[src/rtl/regfile_param_dual_pkg.sv]
// regfile_param_dual_pkg: clear-FSM state encoding and default geometry shared by the register file blocks
package regfile_param_dual_pkg;
  typedef enum logic {RF_ST_CLEAR = 1'b0, RF_ST_IDLE = 1'b1} rf_state_e;
  localparam int RF_WIDTH = 4;
  localparam int RF_DEPTH = 16;
endpackage

[src/rtl/regfile_param_dual_clear_fsm.sv]
// regfile_param_dual_clear_fsm: clear sweep sequencer owning state, clr_ptr and busy
module regfile_param_dual_clear_fsm
  import regfile_param_dual_pkg::*;
#(
  parameter int DEPTH = RF_DEPTH,
  localparam int AW = $clog2(DEPTH)
) (
  input  logic          clk,
  input  logic          reset,
  input  logic          clr_req,
  output logic          busy,
  output logic          clr_we,
  output logic [AW-1:0] clr_addr
);
  rf_state_e state, state_nx;
  logic [AW-1:0] clr_ptr, clr_ptr_nx;
  // state and sweep pointer registers; reset always restarts the sweep at entry 0
  always_ff @(posedge clk) begin
    if (reset) begin
      state   <= RF_ST_CLEAR;
      clr_ptr <= '0;
    end else begin
      state   <= state_nx;
      clr_ptr <= clr_ptr_nx;
    end
  end
  // sweep one entry per cycle, leave after the last entry; idle only listens to clr_req
  always_comb begin
    state_nx   = state;
    clr_ptr_nx = clr_ptr;
    if (state == RF_ST_CLEAR) begin
      clr_ptr_nx = (clr_ptr == AW'(DEPTH - 1)) ? '0 : clr_ptr + AW'(1);
      state_nx   = (clr_ptr == AW'(DEPTH - 1)) ? RF_ST_IDLE : RF_ST_CLEAR;
    end else if (clr_req) begin
      state_nx   = RF_ST_CLEAR;
      clr_ptr_nx = '0;
    end
  end
  assign busy     = (state == RF_ST_CLEAR);
  assign clr_we   = busy;
  assign clr_addr = clr_ptr;
endmodule

[src/rtl/regfile_param_dual.sv]
// regfile_param_dual: 2-read/1-write register file with registered reads and clear sweep (option: REGFILE_PARAM_DUAL_BYPASS_EN)
module regfile_param_dual
  import regfile_param_dual_pkg::*;
#(
  parameter int WIDTH = RF_WIDTH,
  parameter int DEPTH = RF_DEPTH,
  localparam int AW = $clog2(DEPTH)
) (
  input  logic             clk,
  input  logic             reset,
  input  logic             clr_req,
  output logic             busy,
  input  logic             wr_en,
  input  logic [AW-1:0]    wr_addr,
  input  logic [WIDTH-1:0] wr_data,
  input  logic             rd_en1,
  input  logic [AW-1:0]    rd_addr1,
  output logic [WIDTH-1:0] rd_data1,
  output logic             rd_valid1,
  input  logic             rd_en2,
  input  logic [AW-1:0]    rd_addr2,
  output logic [WIDTH-1:0] rd_data2,
  output logic             rd_valid2
);
`ifdef REGFILE_PARAM_DUAL_BYPASS_EN
  localparam bit BYPASS = 1'b1;
`else
  localparam bit BYPASS = 1'b0;
`endif
  logic [WIDTH-1:0] mem [DEPTH];
  logic             clr_we;
  logic [AW-1:0]    clr_addr;
  logic             wr_ok, ok1, ok2;
  logic [WIDTH-1:0] nx1, nx2;
  regfile_param_dual_clear_fsm #(.DEPTH(DEPTH)) u_clr (
    .clk     (clk),
    .reset   (reset),
    .clr_req (clr_req),
    .busy    (busy),
    .clr_we  (clr_we),
    .clr_addr(clr_addr)
  );
  // a clear request in the same cycle beats a user write; out-of-range addresses read as zero
  always_comb begin
    wr_ok = !busy && !clr_req && wr_en && (32'(wr_addr) < DEPTH);
    ok1   = !busy && rd_en1;
    ok2   = !busy && rd_en2;
    nx1   = (!ok1 || 32'(rd_addr1) >= DEPTH) ? '0 :
            (BYPASS && wr_ok && wr_addr == rd_addr1) ? wr_data : mem[rd_addr1];
    nx2   = (!ok2 || 32'(rd_addr2) >= DEPTH) ? '0 :
            (BYPASS && wr_ok && wr_addr == rd_addr2) ? wr_data : mem[rd_addr2];
  end
  // array write mux: the sweep overrides user writes, nothing is written while reset is held
  always_ff @(posedge clk) begin
    if (!reset) begin
      if (clr_we) mem[clr_addr] <= '0;
      else if (wr_ok) mem[wr_addr] <= wr_data;
    end
  end
  // registered read ports; data is forced to zero whenever valid is low
  always_ff @(posedge clk) begin
    if (reset) begin
      rd_valid1 <= 1'b0;
      rd_valid2 <= 1'b0;
      rd_data1  <= '0;
      rd_data2  <= '0;
    end else begin
      rd_valid1 <= ok1;
      rd_valid2 <= ok2;
      rd_data1  <= nx1;
      rd_data2  <= nx2;
    end
  end
endmodule

[config.mk]
export PLATFORM = asap7
export DESIGN_NAME = regfile_param_dual
export DESIGN_NICKNAME = d
export VERILOG_FILES = /design/src/rtl/regfile_param_dual_pkg.sv /design/src/rtl/regfile_param_dual_clear_fsm.sv /design/src/rtl/regfile_param_dual.sv
export SDC_FILE = /design/constraint.sdc
export NUM_CORES = 1
export LEC_CHECK = 0
export BUFFER_PORTS_ARGS = -buffer_cell BUFx2_ASAP7_75t_R
export CAP_MARGIN = 5
export CORE_ASPECT_RATIO = 1.2
export CORE_MARGIN = 1
export CORE_UTILIZATION = 38
export CORNER = TC
export DETAILED_ROUTE_END_ITERATION = 8
export SYNTH_ARGS = -nofsm -noshare
export SYNTH_HDL_FRONTEND = slang
export SYNTH_SLANG_ARGS = --single-unit
[constraint.sdc]
# times in ps, capacitances in fF
create_clock -name clk -period 390 [get_ports clk]
set_input_delay 97.5 -clock clk [delete_from_list [all_inputs] [get_ports clk]]
set_output_delay 97.5 -clock clk [all_outputs]
set_load 2 [all_outputs]
# Word level (Yosys, flattened, before mapping)
# Memory sizes are Yosys's and may differ from the RTL's. A register that Yosys moved wholly into a read port is not among the register bits.
# Cells that the tools add are included.
# classes
reduce_logical	8
bitwise	3
eq_ne	2
mux	16
add_sub_neg	1
# ops
cell	n
$mux W4	5
$mux W1	11
$add A4 B1 Y4 const B	1
$eq A4 B4 Y1 const B	1
$logic_and A1 B1 Y1	4
$reduce_or A2 Y1	2
$reduce_or A4 Y1	1
$not A1 Y1	3
$ne A2 B2 Y1 const B	1
$logic_not A1 Y1	1
# totals
register_bits	7
word_cells	35
mem_count	1
ram_bits	64
# memory_table
name	words	width	rd	rd_ports_with_merged_regs	write_ports	line	text
mem	16	4	2	2	1	regfile_param_dual.sv:30	logic [WIDTH-1:0] mem [DEPTH];

# Logic depth before layout (Yosys ltp)
# Gate-level depths: netlist of the first run.
# logic_depth
word_depth	9
ltp_mapped	8

# Modules after synthesis
# From an unflattened synthesis of the first run, not the netlist that was laid out.
# unflattened
hier_cells	523
area_unflattened_um2	63.496
# modules_own_cells
mod	seq_area_each_um2	cells_per_inst	instances	area_per_inst_um2
regfile_param_dual	21.578	489	1	59.530
regfile_param_dual_clear_fsm	1.458	34	1	3.966

# Worst setup path after synthesis of the first run
# OpenSTA, ideal clock, no wires.
# synth_timing
path_kind	input -> register
from	in clr_req
to	mem mem[5][2] (netlist bit)
setup_ps	21.0
t_arrival_ps	300.8
n_path_buf	2
stages	7
t_required_ps	369.0
path_slack_ps	68.3
path_cell_list	OR2x2 BUFx6f OR4x2 OA211x2 BUFx12f AND3x2 AOI21x1
# synth_via
elab_chain_cells	9
# synth_rtl
element	line	text
start: declaration	regfile_param_dual.sv:11	input logic clr_req,
$logic_not A1 Y1 (*)	regfile_param_dual.sv:45	wr_ok = !busy && !clr_req && wr_en && (32'(wr_addr) < DEPTH);
$logic_and A1 B1 Y1 (*) (2 in series)	regfile_param_dual.sv:45	
$mux W1 (*)	regfile_param_dual.sv:57	else if (wr_ok) mem[wr_addr] <= wr_data;
$mux W1 (*)	regfile_param_dual.sv:56	if (clr_we) mem[clr_addr] <= '0;
$mux W1 (*)	regfile_param_dual.sv:55	if (!reset) begin
$mux W1 (not written as such) (*)	regfile_param_dual.sv:57	
$reduce_or A4 Y1 (no source line)	n/a	
$mux W4 (no source line) / $mux W1 (equally long branches)	n/a	
end: declaration	regfile_param_dual.sv:30	
# Mark *: on every way between the ends. The rest lies on a longest branch, timed or not.

# Final worst setup path of the first run
# layout_timing
from	reg u_clr.state
to	mem mem[4][3] (netlist bit)
# layout_via
elab_chain_cells	8
# layout_rtl
element	line	text
start: declaration	regfile_param_dual_clear_fsm.sv:15	rf_state_e state, state_nx;
start signal: assignment	regfile_param_dual_clear_fsm.sv:23	state <= state_nx;
$logic_and A1 B1 Y1 (2 in series)	regfile_param_dual.sv:45	
$mux W1	regfile_param_dual.sv:57	
$mux W1	regfile_param_dual.sv:56	
$mux W1	regfile_param_dual.sv:55	
$mux W1 (not written as such)	regfile_param_dual.sv:57	
$reduce_or A4 Y1 (no source line)	n/a	
$mux W4 (no source line) / $mux W1 (equally long branches)	n/a	
# Parallel ways exist; a longest one is shown, timed or not.

==> metrics.txt, run 1 <==
Total Nets Final=604; ANT nets after route=0; largest net degree at the start of global routing=39; Pleak=65.6 nW; synthesized area=69.4 µm²; M4 wire len=118 µm; post-synth net total=591; Final Wtd Congestion=0.578; GR Util All Layers=8.02%; H-tree levels=3; CP cell instances=NOR2x1, AND3x1, NAND2x1, OR4x1, OAI21x1; WP data required=442 ps; synth unique cells=35; Seq/Total Area, Yosys=33.2%; Post-DP HPWL=1.24 mm; shortest period the worst path allows=344 ps; clock root buffer=BUFx4; unrepaired setup endpoints after global routing=no; Clock Pin Slew Worst Setup and Hold Paths=25 ps; critical path peak fanout=13; routed wl M3=818 µm; post-CTS setup buffer count=0; M2 wire length=607 µm; Post-CTS Resized=0; Antenna Cells=0; Setup TNS Final=0 ps; vias after detailed routing=5,216; Top delay family on crit path=simple AND/OR/NAND/NOR gates; clock sinks=79; Critical Path End Type=flip-flop; Slew headroom=65.5%; Final period util=88.2%; TritonCTS clock tree=done; core area=179 µm²; Tot Pwr=0.000560 W; CP max stage cell=DFFHQNx1; upper clock frequency limit=2910 MHz; commonest non-fill, non-tap cell in the layout=DFFHQNx1; Buf/Inv on CP=0; syn avg cell area=0.122 µm²; hold crit path type=reg -> reg; Initial DRT Pass Iterations=4; Via density=7.51; Initial DRC Count=112; max cap viols=0; starting density of the core=38.8%; hold buffer count at CTS=0; status=complete, no violations; die height=16.8 µm; FP Rows=54; Setup CP Type=reg -> reg; Fin. Hold Viols=0; CP arrival=396 ps; Avg WL per Cell=2.27 µm; grt ovf=0; final wirelength=1.58 mm; first-pass GRT wire length=2.40 mm; Setup-failing EPs final=0; synth warn=1; Startpoint Class=flip-flop; Largest stage delay, worst path=79 ps; P per Cell Area=7550 nW/µm²; worst skew pair latency=65 ps; Ports=33; post-route cell area=74.2 µm²; Port Buffer Count=32; placed inst area=72.6 µm²; Worst Skew=4.23 ps; most frequent cells in the layout=DFFHQNx1 (79), NAND2x1 (71), OA211x2 (63); Die W=14.3 µm; Mapped Cells=569; CTS buffer count=9; vias in the first global route=4,599; share of cells above drive strength 1=30.0%; Max VDD drop=2280 µV; fin. max-slew vios=0; worst-margin pin slew=110 ps; die area=241 µm²; area growth from synthesis to layout=7.02%; clock buffer depth=2; DR DRC count=0; Synth Register Bits=79
==> metal layers <==
metal	track usage, %	vias up	share of wire, %
M1	-	2050	-
M6	0	0	0
M3	17.3	264	52
M2	17.0	2870	38
M7	0	-	0
M4	2.28	32	7.5
M5	2.18	0	2.2
==> final cells by class <==
| class | instances | area (µm²) |
|---|---|---|
| clock inverter | 2 | 0.146 |
| tap | 108 | 3.15 |
| multi-input combinational | 386 | 40.0 |
| timing repair buffer | 46 | 3.73 |
| clock buffer | 14 | 1.50 |
| inverter | 60 | 2.62 |
| fill | 880 | 104 |
| sequential | 79 | 23.0 |
==> cell usage after synthesis, drive strengths merged <==
| cell type | number | area [µm²] |
|---|---|---|
| AND2 | 11 | 0.962 |
| AND3 | 31 | 2.83 |
| AND4 | 20 | 2.06 |
| AO21 | 26 | 2.30 |
| AO211 | 1 | 0.233 |
| AO22 | 1 | 0.131 |
| AO31 | 3 | 0.700 |
| AO32 | 7 | 0.816 |
| AO33 | 4 | 0.583 |
| AOI21 | 26 | 3.03 |
| AOI22 | 2 | 0.292 |
| BUF | 44 | 3.66 |
| DFFHQN | 79 | 23.0 |
| INV | 60 | 2.62 |
| NAND2 | 75 | 6.79 |
| NOR2 | 11 | 0.962 |
| NOR3 | 1 | 0.160 |
| OA21 | 9 | 0.919 |
| OA211 | 63 | 7.35 |
| OA31 | 4 | 0.875 |
| OAI21 | 28 | 3.27 |
| OR2 | 2 | 0.175 |
| OR3 | 48 | 4.20 |
| OR4 | 12 | 1.24 |
| XNOR2 | 1 | 0.160 |
==> state kept, by name, summed over array words and instances (netlist names) <==
| register | flops |
|---|---|
| rd_data1 | 4 |
| rd_valid1 | 1 |
| u_clr.clr_addr | 4 |
| mem | 64 |
| rd_valid2 | 1 |
| rd_data2 | 4 |
| u_clr.state | 1 |
==> power breakdown <==
part	switching (W)	total, W	internal, W	leakage (nW)
Clock	0.0000812	0.000150	0.0000685	1.94
Combinational	0.0000535	0.000106	0.0000523	46.3
Sequential	0.0000264	0.000305	0.000278	17.4
Total	0.000161	0.000560	0.000399	65.6
==> final timing paths <==
check	start	endpoint	slack, ps	cells past startpoint
min	mem[8][0]	mem[8][0]	51	1
max reg2reg	u_clr.state	mem[4][3]	46	5
min reg2reg	mem[8][0]	mem[8][0]	51	1
max	u_clr.state	mem[4][3]	46	5
==> metrics by stage <==
stage | std cells | utilization (%) | worst slack (ps) | hold slack [ps]
finish | 695 | 41.5 | 46.0 | 50.9
global route | 695 | 41.5 | 38.2 | 49.9
CTS | 695 | 41.5 | 51.1 | 51.6
global placement | 679 | 40.6 | 21.5 | 51.7
floorplan | 569 | - | 68.3 | 50.2
detailed placement | 679 | 40.6 | 17.3 | 51.8
==> kinds of logic (layout without fill, tap and decap cells) <==
group	count (synthesis)	after routing	share of synthesized area (%)
and+or+nand+nor	211	211	27.9
AOI/OAI and AO/OA	174	174	29.6
buffers and inverters	104	122	9.06
DFF	79	79	33.2
xor gates and xnor gates	1	1	0.231
No activity file was read; power rests on OpenSTA's default activity.
==> run 2: changes to the inputs <==
Settings changed: ABC_AREA set to 1, CELL_PAD_IN_SITES_DETAIL_PLACEMENT set to 1, CELL_PAD_IN_SITES_GLOBAL_PLACEMENT set to 1, PLACE_DENSITY_LB_ADDON set to 0.1, SLEW_MARGIN set to 10.
==> run 2 against run 1 <==
- worst hold slack lost 6.3 ps
- critical path depth is 2 higher
- critical path type unchanged
- cell area is 25% higher
- count of clock-buffer cells in the layout decreased by 1
- global-route usage rose by 1.3 points
- highest routed layer unchanged
- final cell count up 20%
- clock skew grew 0.67 ps
==> metrics.txt, run 2 <==
synth unique cells=27 (was 35); worst reg2reg endpoint=mem[2][1] (was mem[4][3]); Top delay family on crit path=simple AND/OR/NAND/NOR gates (unchanged); final wirelength=2.17 mm (was 1.58 mm); Port Buffer Count=32 (unchanged); Placed Cells incl. Taps=819 (was 679); Place WS=17.3 ps (about the same); status=complete, no violations (unchanged); Pleak=71.9 nW (was 65.6 nW); grt ovf=0 (unchanged); worst-margin pin slew=150 ps (was 110 ps); shortest period the worst path allows=316 ps (was 344 ps); fraction of registers with async set/reset=0% (unchanged); clock sinks=79 (unchanged); final std cells w/o fill=834 (was 695); Setup CP Type=reg -> reg (unchanged); Slew headroom=53.2% (was 65.5%); post-synth net total=709 (was 591); clock buffer depth=2 (unchanged); Total Nets Final=730 (was 604); CP arrival=368 ps (was 396 ps); Critical Path End Type=flip-flop (unchanged); WP data required=441 ps (was 442 ps); Switching Share=36.2% (was 28.7%); synth warn=1 (unchanged); fin. max-slew vios=0 (unchanged); most frequent cells in the layout=AOI21x1 (109), INVx1 (96), DFFHQNx1 (79) (was DFFHQNx1 (79), NAND2x1 (71), OA211x2 (63)); count leader, synth=AOI21x1 (was DFFHQNx1); Largest stage delay, worst path=70 ps (was 79 ps); max cap viols=0 (unchanged); ANT nets after route=0 (unchanged); Initial DRC Count=54 (was 112); combinational share of power=32.5% (was 18.9%); Worst Skew=4.90 ps (was 4.23 ps); unrepaired setup endpoints after global routing=no (unchanged); core area=229 µm² (was 179 µm²); vias after detailed routing=5,865 (was 5,216); Synth area leaders=DFFHQNx1 (26%), AOI21x1 (14%), NOR3x1 (10%) (was DFFHQNx1 (33%), OA211x2 (11%), NAND2x1 (9.0%)); worst skew pair latency=66 ps (was 65 ps); commonest non-fill, non-tap cell in the layout=AOI21x1 (was DFFHQNx1); FP Rows=61 (was 54); Post-DP HPWL=1.56 mm (was 1.24 mm); Startpoint Class=flip-flop (unchanged); critical path peak fanout=16 (was 13); hold path depth=2 (was 1); Post-CTS Resized=0 (unchanged); vias in the first global route=5,731 (was 4,599); Antenna Cells=0 (unchanged); Flop pwr share=46.3% (was 54.4%); Largest Register=mem (unchanged); share of cells above drive strength 1=25.4% (was 30.0%); Final Wtd Congestion=0.552 (was 0.578); largest net degree at the start of global routing=37 (was 39); Worst Hold End=u_clr.clr_addr[3] (was mem[8][0]); hold wc startpoint=reset (was mem[8][0]); Max VDD drop=1810 µV (was 2280 µV); Seq/Total Area, Yosys=26.1% (was 33.2%); top_reg_cell synth=DFFHQNx1 (unchanged); upper clock frequency limit=3160 MHz (was 2910 MHz); Mapped Cells=687 (was 569); Setup TNS Final=0 ps (unchanged); area growth from synthesis to layout=5.61% (was 7.02%); Synth Register Bits=79 (unchanged); P per Cell Area=7510 nW/µm² (was 7550 nW/µm²); CP startpoint=u_clr.state (unchanged); Psw=0.000253 W (was 0.000161 W); first-pass GRT wire length=3.31 mm (was 2.40 mm); top post-synthesis cells by count=AOI21x1 (109), INVx1 (96), DFFHQNx1 (79) (was DFFHQNx1 (79), NAND2x1 (71), OA211x2 (63)); multi-input logic area=55.0 µm² (was 40.0 µm²); Critical Path Most Common Cell=OAI21x1; die area=297 µm² (was 241 µm²); post-CTS setup buffer count=0 (unchanged); Initial DRT Pass Iterations=3 (was 4); TritonCTS clock tree=done (unchanged); Die W=15.9 µm (was 14.3 µm); R2R cell count=7 (was 5); die height=18.7 µm (was 16.8 µm); GR Util All Layers=9.28% (was 8.02%); fillcell total=1,403 (was 880); post-route cell area=93.1 µm² (was 74.2 µm²); CP max stage cell=NAND2x2 (was DFFHQNx1); Worst R2R Start=u_clr.state (unchanged); hold crit path type=in -> reg (was reg -> reg); Tot Pwr=0.000700 W (was 0.000560 W); post-synth top area share=26.1% (was 33.2%); starting density of the core=38.6% (was 38.8%); area leader, netlist=DFFHQNx1 (unchanged); Via density=7.03 (was 7.51); R2R setup slack=74 ps (was 46 ps); Largest register FFs=64 (unchanged); Ports=33 (unchanged); Buf/Inv on CP=1 (was 0); Seq. cell area=23.0 µm² (unchanged); Fin. Hold Viols=0 (unchanged); placed inst area=91.6 µm² (was 72.6 µm²); synthesized area=88.2 µm² (was 69.4 µm²); syn avg cell area=0.128 µm² (was 0.122 µm²); hold buffer count at CTS=0 (unchanged); clock root buffer=BUFx4 (unchanged); H-tree levels=3 (unchanged); CP cell instances=NOR2x2, INVx5, OAI21x1, OAI21x1, NAND2x2, NOR3x1, NOR2x1 (was NOR2x1, AND3x1, NAND2x1, OR4x1, OAI21x1); Clock Power Share=21.2% (was 26.7%); Final period util=81.1% (was 88.2%); Clock Pin Slew Worst Setup and Hold Paths=24 ps (was 25 ps); fin worst setup slack=73.6 ps (was 46.0 ps); CTS buffer count=9 (unchanged); internal power=0.000446 W (was 0.000399 W); Avg WL per Cell=2.61 µm (was 2.27 µm); Setup-failing EPs final=0 (unchanged); DR DRC count=0 (unchanged)
run 2: changes by cell type in the layout (fill, tap and decap cells not counted), moves of 40 or more:
cell,previous run,this run
AOI21x1,26,109
NAND2x1,71,31
NOR3x1,1,56
OA211x2,63,3
OR3x1,48,0
run 2: cell type report:
type / instances / area share, %
clock buffers: 13 / 1.44
clock inverters: 2 / 0.188
inverters: 99 / 4.74
multi-input cells: 461 / 59.1
flip-flops and latches: 79 / 24.7
well taps: 122 / 3.82
repair buffers: 58 / 5.95
run 2: worst max path at each step:
stage	to	slack [ps]	depth (start not counted)
3_3_place_gp	mem[3][1]	22	8
3_5_place_dp	mem[3][2]	17	8
4_1_cts	mem[2][1]	78	7
5_1_grt	mem[3][0]	60	7
2_1_floorplan	mem[12][0]	69	8
6_report	mem[2][1]	74	7
run 2: logic make-up after synthesis:
logic type             count (synthesis)  synth area share [%]
AND/OR/NAND/NOR                      211                  31.3
flip-flops                            79                  26.1
buffers and inverters                147                  11.4
AO/OA/AOI/OAI                        250                  31.1
run 2: stage by stage:
step | hold slack (ps) | utilization, %
finish | 44.6 | 40.7
global route | 40.0 | 40.7
CTS | 42.3 | 40.7
detailed placement | 71.2 | 40.1
global placement | 70.2 | 40.1
floorplan | 66.6 | -
run 2: routing by layer:
metal  vias up  routed length, µm  track usage, %
M4          31                 92            1.85
M6           0                  0               0
M3         176               1140            19.7
M1        2285                  -               -
M2        3373                908            21.6
M5           0                 31            1.71
M7           -                  0               0
run 2: worst register-to-register path, stage by stage (launching register included):
cell      delay (ps)
DFFHQNx1          64
NOR2x2            30
INVx5             22
OAI21x1           18
OAI21x1           38
NAND2x2           70
NOR3x1            45
NOR2x1            16
run 2: power groups by stage:
| stage | clock network (W) | registers (W) | logic [W] |
|---|---|---|---|
| after global placement | 0 | 0.000334 | 0.000225 |
| after global routing | 0.000157 | 0.000326 | 0.000239 |
| after floorplan | 0 | 0.000330 | 0.000204 |
| after detailed placement | 0 | 0.000334 | 0.000228 |
| after CTS | 0.000150 | 0.000324 | 0.000229 |
| final | 0.000148 | 0.000324 | 0.000228 |
==> run 3: changes to the inputs <==
Settings changed: ABC_AREA 1 to 0.
Clock period 390 ps to 250 ps, I/O delays scaled along.
==> run 3 against run 2 <==
- the run now ends with setup timing unresolved
- sequential power rose by 47%
- critical endpoint is now mem[5][1]
- clock power up 140%
- highest routed layer unchanged
- power grew 47%
- setup slack lost 110 ps
- first-iteration DRC count grew to 2.6 times the previous value
- flip-flop and latch count is the same
- sequential share of layout area up 2.9 points
- largest cell class unchanged
- core utilization grew 5.9 points
==> metrics.txt, run 3 (synthesis gave the netlist of run 1 again) <==
Total Nets Final=669 (was 730); CP cell instances=OR2x2, OR4x2, OA211x2, BUFx6f, AND3x1, AOI21x1 (was NOR2x2, INVx5, OAI21x1, OAI21x1, NAND2x2, NOR3x1, NOR2x1); Port Buffer Count=32 (unchanged); ANT nets after route=0 (unchanged); Final Wtd Congestion=0.565 (was 0.552); Place WS=-61.7 ps (was 17.3 ps); final wirelength=1.86 mm (was 2.17 mm); CTS buffer count=9 (unchanged); shortest period the worst path allows=285 ps (was 316 ps); Tot Pwr=0.00103 W (was 0.000700 W); most crowded layer after global routing=M3 (was M2); failing checks=setup timing; core area=179 µm² (was 229 µm²); CP arrival=338 ps (was 368 ps); Avg WL per Cell=2.45 µm (was 2.61 µm); Clock Pin Slew Worst Setup and Hold Paths=29 ps (was 24 ps); worst skew pair latency=66 ps (about the same); post-layout util=46.7% (was 40.7%); Largest Register=mem (unchanged); R2R setup slack=-35 ps (was 74 ps); Final period util=114% (was 81.1%); GRT M4 Usage=1.92% (was 1.85%); worst-margin pin slew=85.1 ps (was 150 ps); Buf/Inv on CP=1 (unchanged); GR Util M2=19.3% (was 21.6%); CP max stage cell=DFFHQNx1 (was NAND2x2); die height=16.8 µm (was 18.7 µm); grt ovf=0 (unchanged); clock buffer depth=2 (unchanged); status=finished, violations left (was complete, no violations); unrepaired setup endpoints after global routing=yes (was no); first-pass GRT wire length=2.83 mm (was 3.31 mm); Initial DRT Pass Iterations=4 (was 3); Fin. Hold Viols=0 (unchanged); Initial DRC Count=141 (was 54); Top delay family on crit path=simple AND/OR/NAND/NOR gates (unchanged); fin. max-slew vios=0 (unchanged); P per Cell Area=12,300 nW/µm² (was 7510 nW/µm²); Largest register FFs=64 (unchanged); GR Util All Layers=9.39% (was 9.28%); Max VDD drop=4880 µV (was 1810 µV); Critical Path End Type=flip-flop (unchanged); H-tree levels=3 (unchanged); Setup-failing EPs final=65 (was 0); Pleak=83.5 nW (was 71.9 nW); DR DRC count=0 (unchanged); Ports=33 (unchanged); Worst Skew=5.07 ps (was 4.90 ps); starting density of the core=38.8% (was 38.6%); Die W=14.3 µm (was 15.9 µm); fin worst setup slack=-35.4 ps (was 73.6 ps); die area=241 µm² (was 297 µm²); clock root buffer=BUFx4 (unchanged); FP Rows=54 (was 61); area growth from synthesis to layout=20.2% (was 5.61%); upper clock frequency limit=3500 MHz (was 3160 MHz); critical path peak fanout=8 (was 16); commonest non-fill, non-tap cell in the layout=DFFHQNx1 (was AOI21x1); hold crit path type=in -> reg (unchanged); clock sinks=79 (unchanged); Via density=7.23 (was 7.03); max cap viols=0 (unchanged); Largest stage delay, worst path=62 ps (was 70 ps); Slew headroom=73.4% (was 53.2%); M3 Use GR=21.4% (was 19.7%); TritonCTS clock tree=done (unchanged); most frequent cells in the layout=DFFHQNx1 (79), OA211x2 (64), NAND2x1 (62) (was AOI21x1 (109), INVx1 (96), DFFHQNx1 (79)); Antenna Cells=0 (unchanged); vias after detailed routing=5,494 (was 5,865); Startpoint Class=flip-flop (unchanged); WP data required=302 ps (was 441 ps); share of cells above drive strength 1=38.8% (was 25.4%); hold buffer count at CTS=0 (unchanged); Setup CP Type=reg -> reg (unchanged); fillcell total=1,192 (was 1,403); vias in the first global route=5,308 (was 5,731); Post-DP HPWL=1.44 mm (was 1.56 mm); largest net degree at the start of global routing=33 (was 37)
==> run 3: layout make-up <==
class                      instances  area (µm²)  area share [%]
sequential                        79        23.0            27.6
timing repair buffer             106        10.5            12.6
clock buffer                      14        2.51            3.01
multi-input combinational        391        41.4            49.6
clock inverter                     2       0.233           0.280
tap                              108        3.15            3.78
inverter                          60        2.62            3.15
==> run 3: routing by layer <==
layer / part of all wire, % / wire length [µm]
M2: 39 / 720
M3: 54 / 1010
M4: 4.0 / 74
M5: 3.0 / 56
M6: 0 / 0
M7: 0 / 0
==> run 3: what timing repair did <==
| item | in CTS | in global routing |
|---|---|---|
| resized for setup | 12 | 6 |
| pin swaps | 5 | 6 |
| setup buffers | 8 | 3 |
| endpoints found under the setup margin | 65 | 65 |
| gates cloned | 3 | 2 |
==> run 3: path summary, 6_finish.rpt <==
check / startpoint / endpoint / cells past startpoint
hold / removal: rd_en2 / rd_valid2 / 2
setup reg to reg: u_clr.state / mem[5][1] / 6
setup / recovery: u_clr.state / mem[5][1] / 6
hold reg to reg: mem[4][2] / mem[4][2] / 1
==> run 3: power by group <==
group          switching, W  internal [W]  total, W
sequential        0.0000421      0.000434  0.000476
clock              0.000150      0.000210  0.000360
combinational     0.0000921     0.0000991  0.000191
total              0.000284      0.000743   0.00103
==> run 3: stage by stage <==
stage	hold slack (ps)	cells	TNS (ps)	cell area (µm²)
finish	16.6	760	-1785	83.4
global placement	51.2	729	-3357	78.4
global route	12.2	760	-2208	83.4
CTS	15.0	755	-1591	82.5
floorplan	50.2	569	-1728	70.4
detailed placement	52.1	729	-3500	78.4
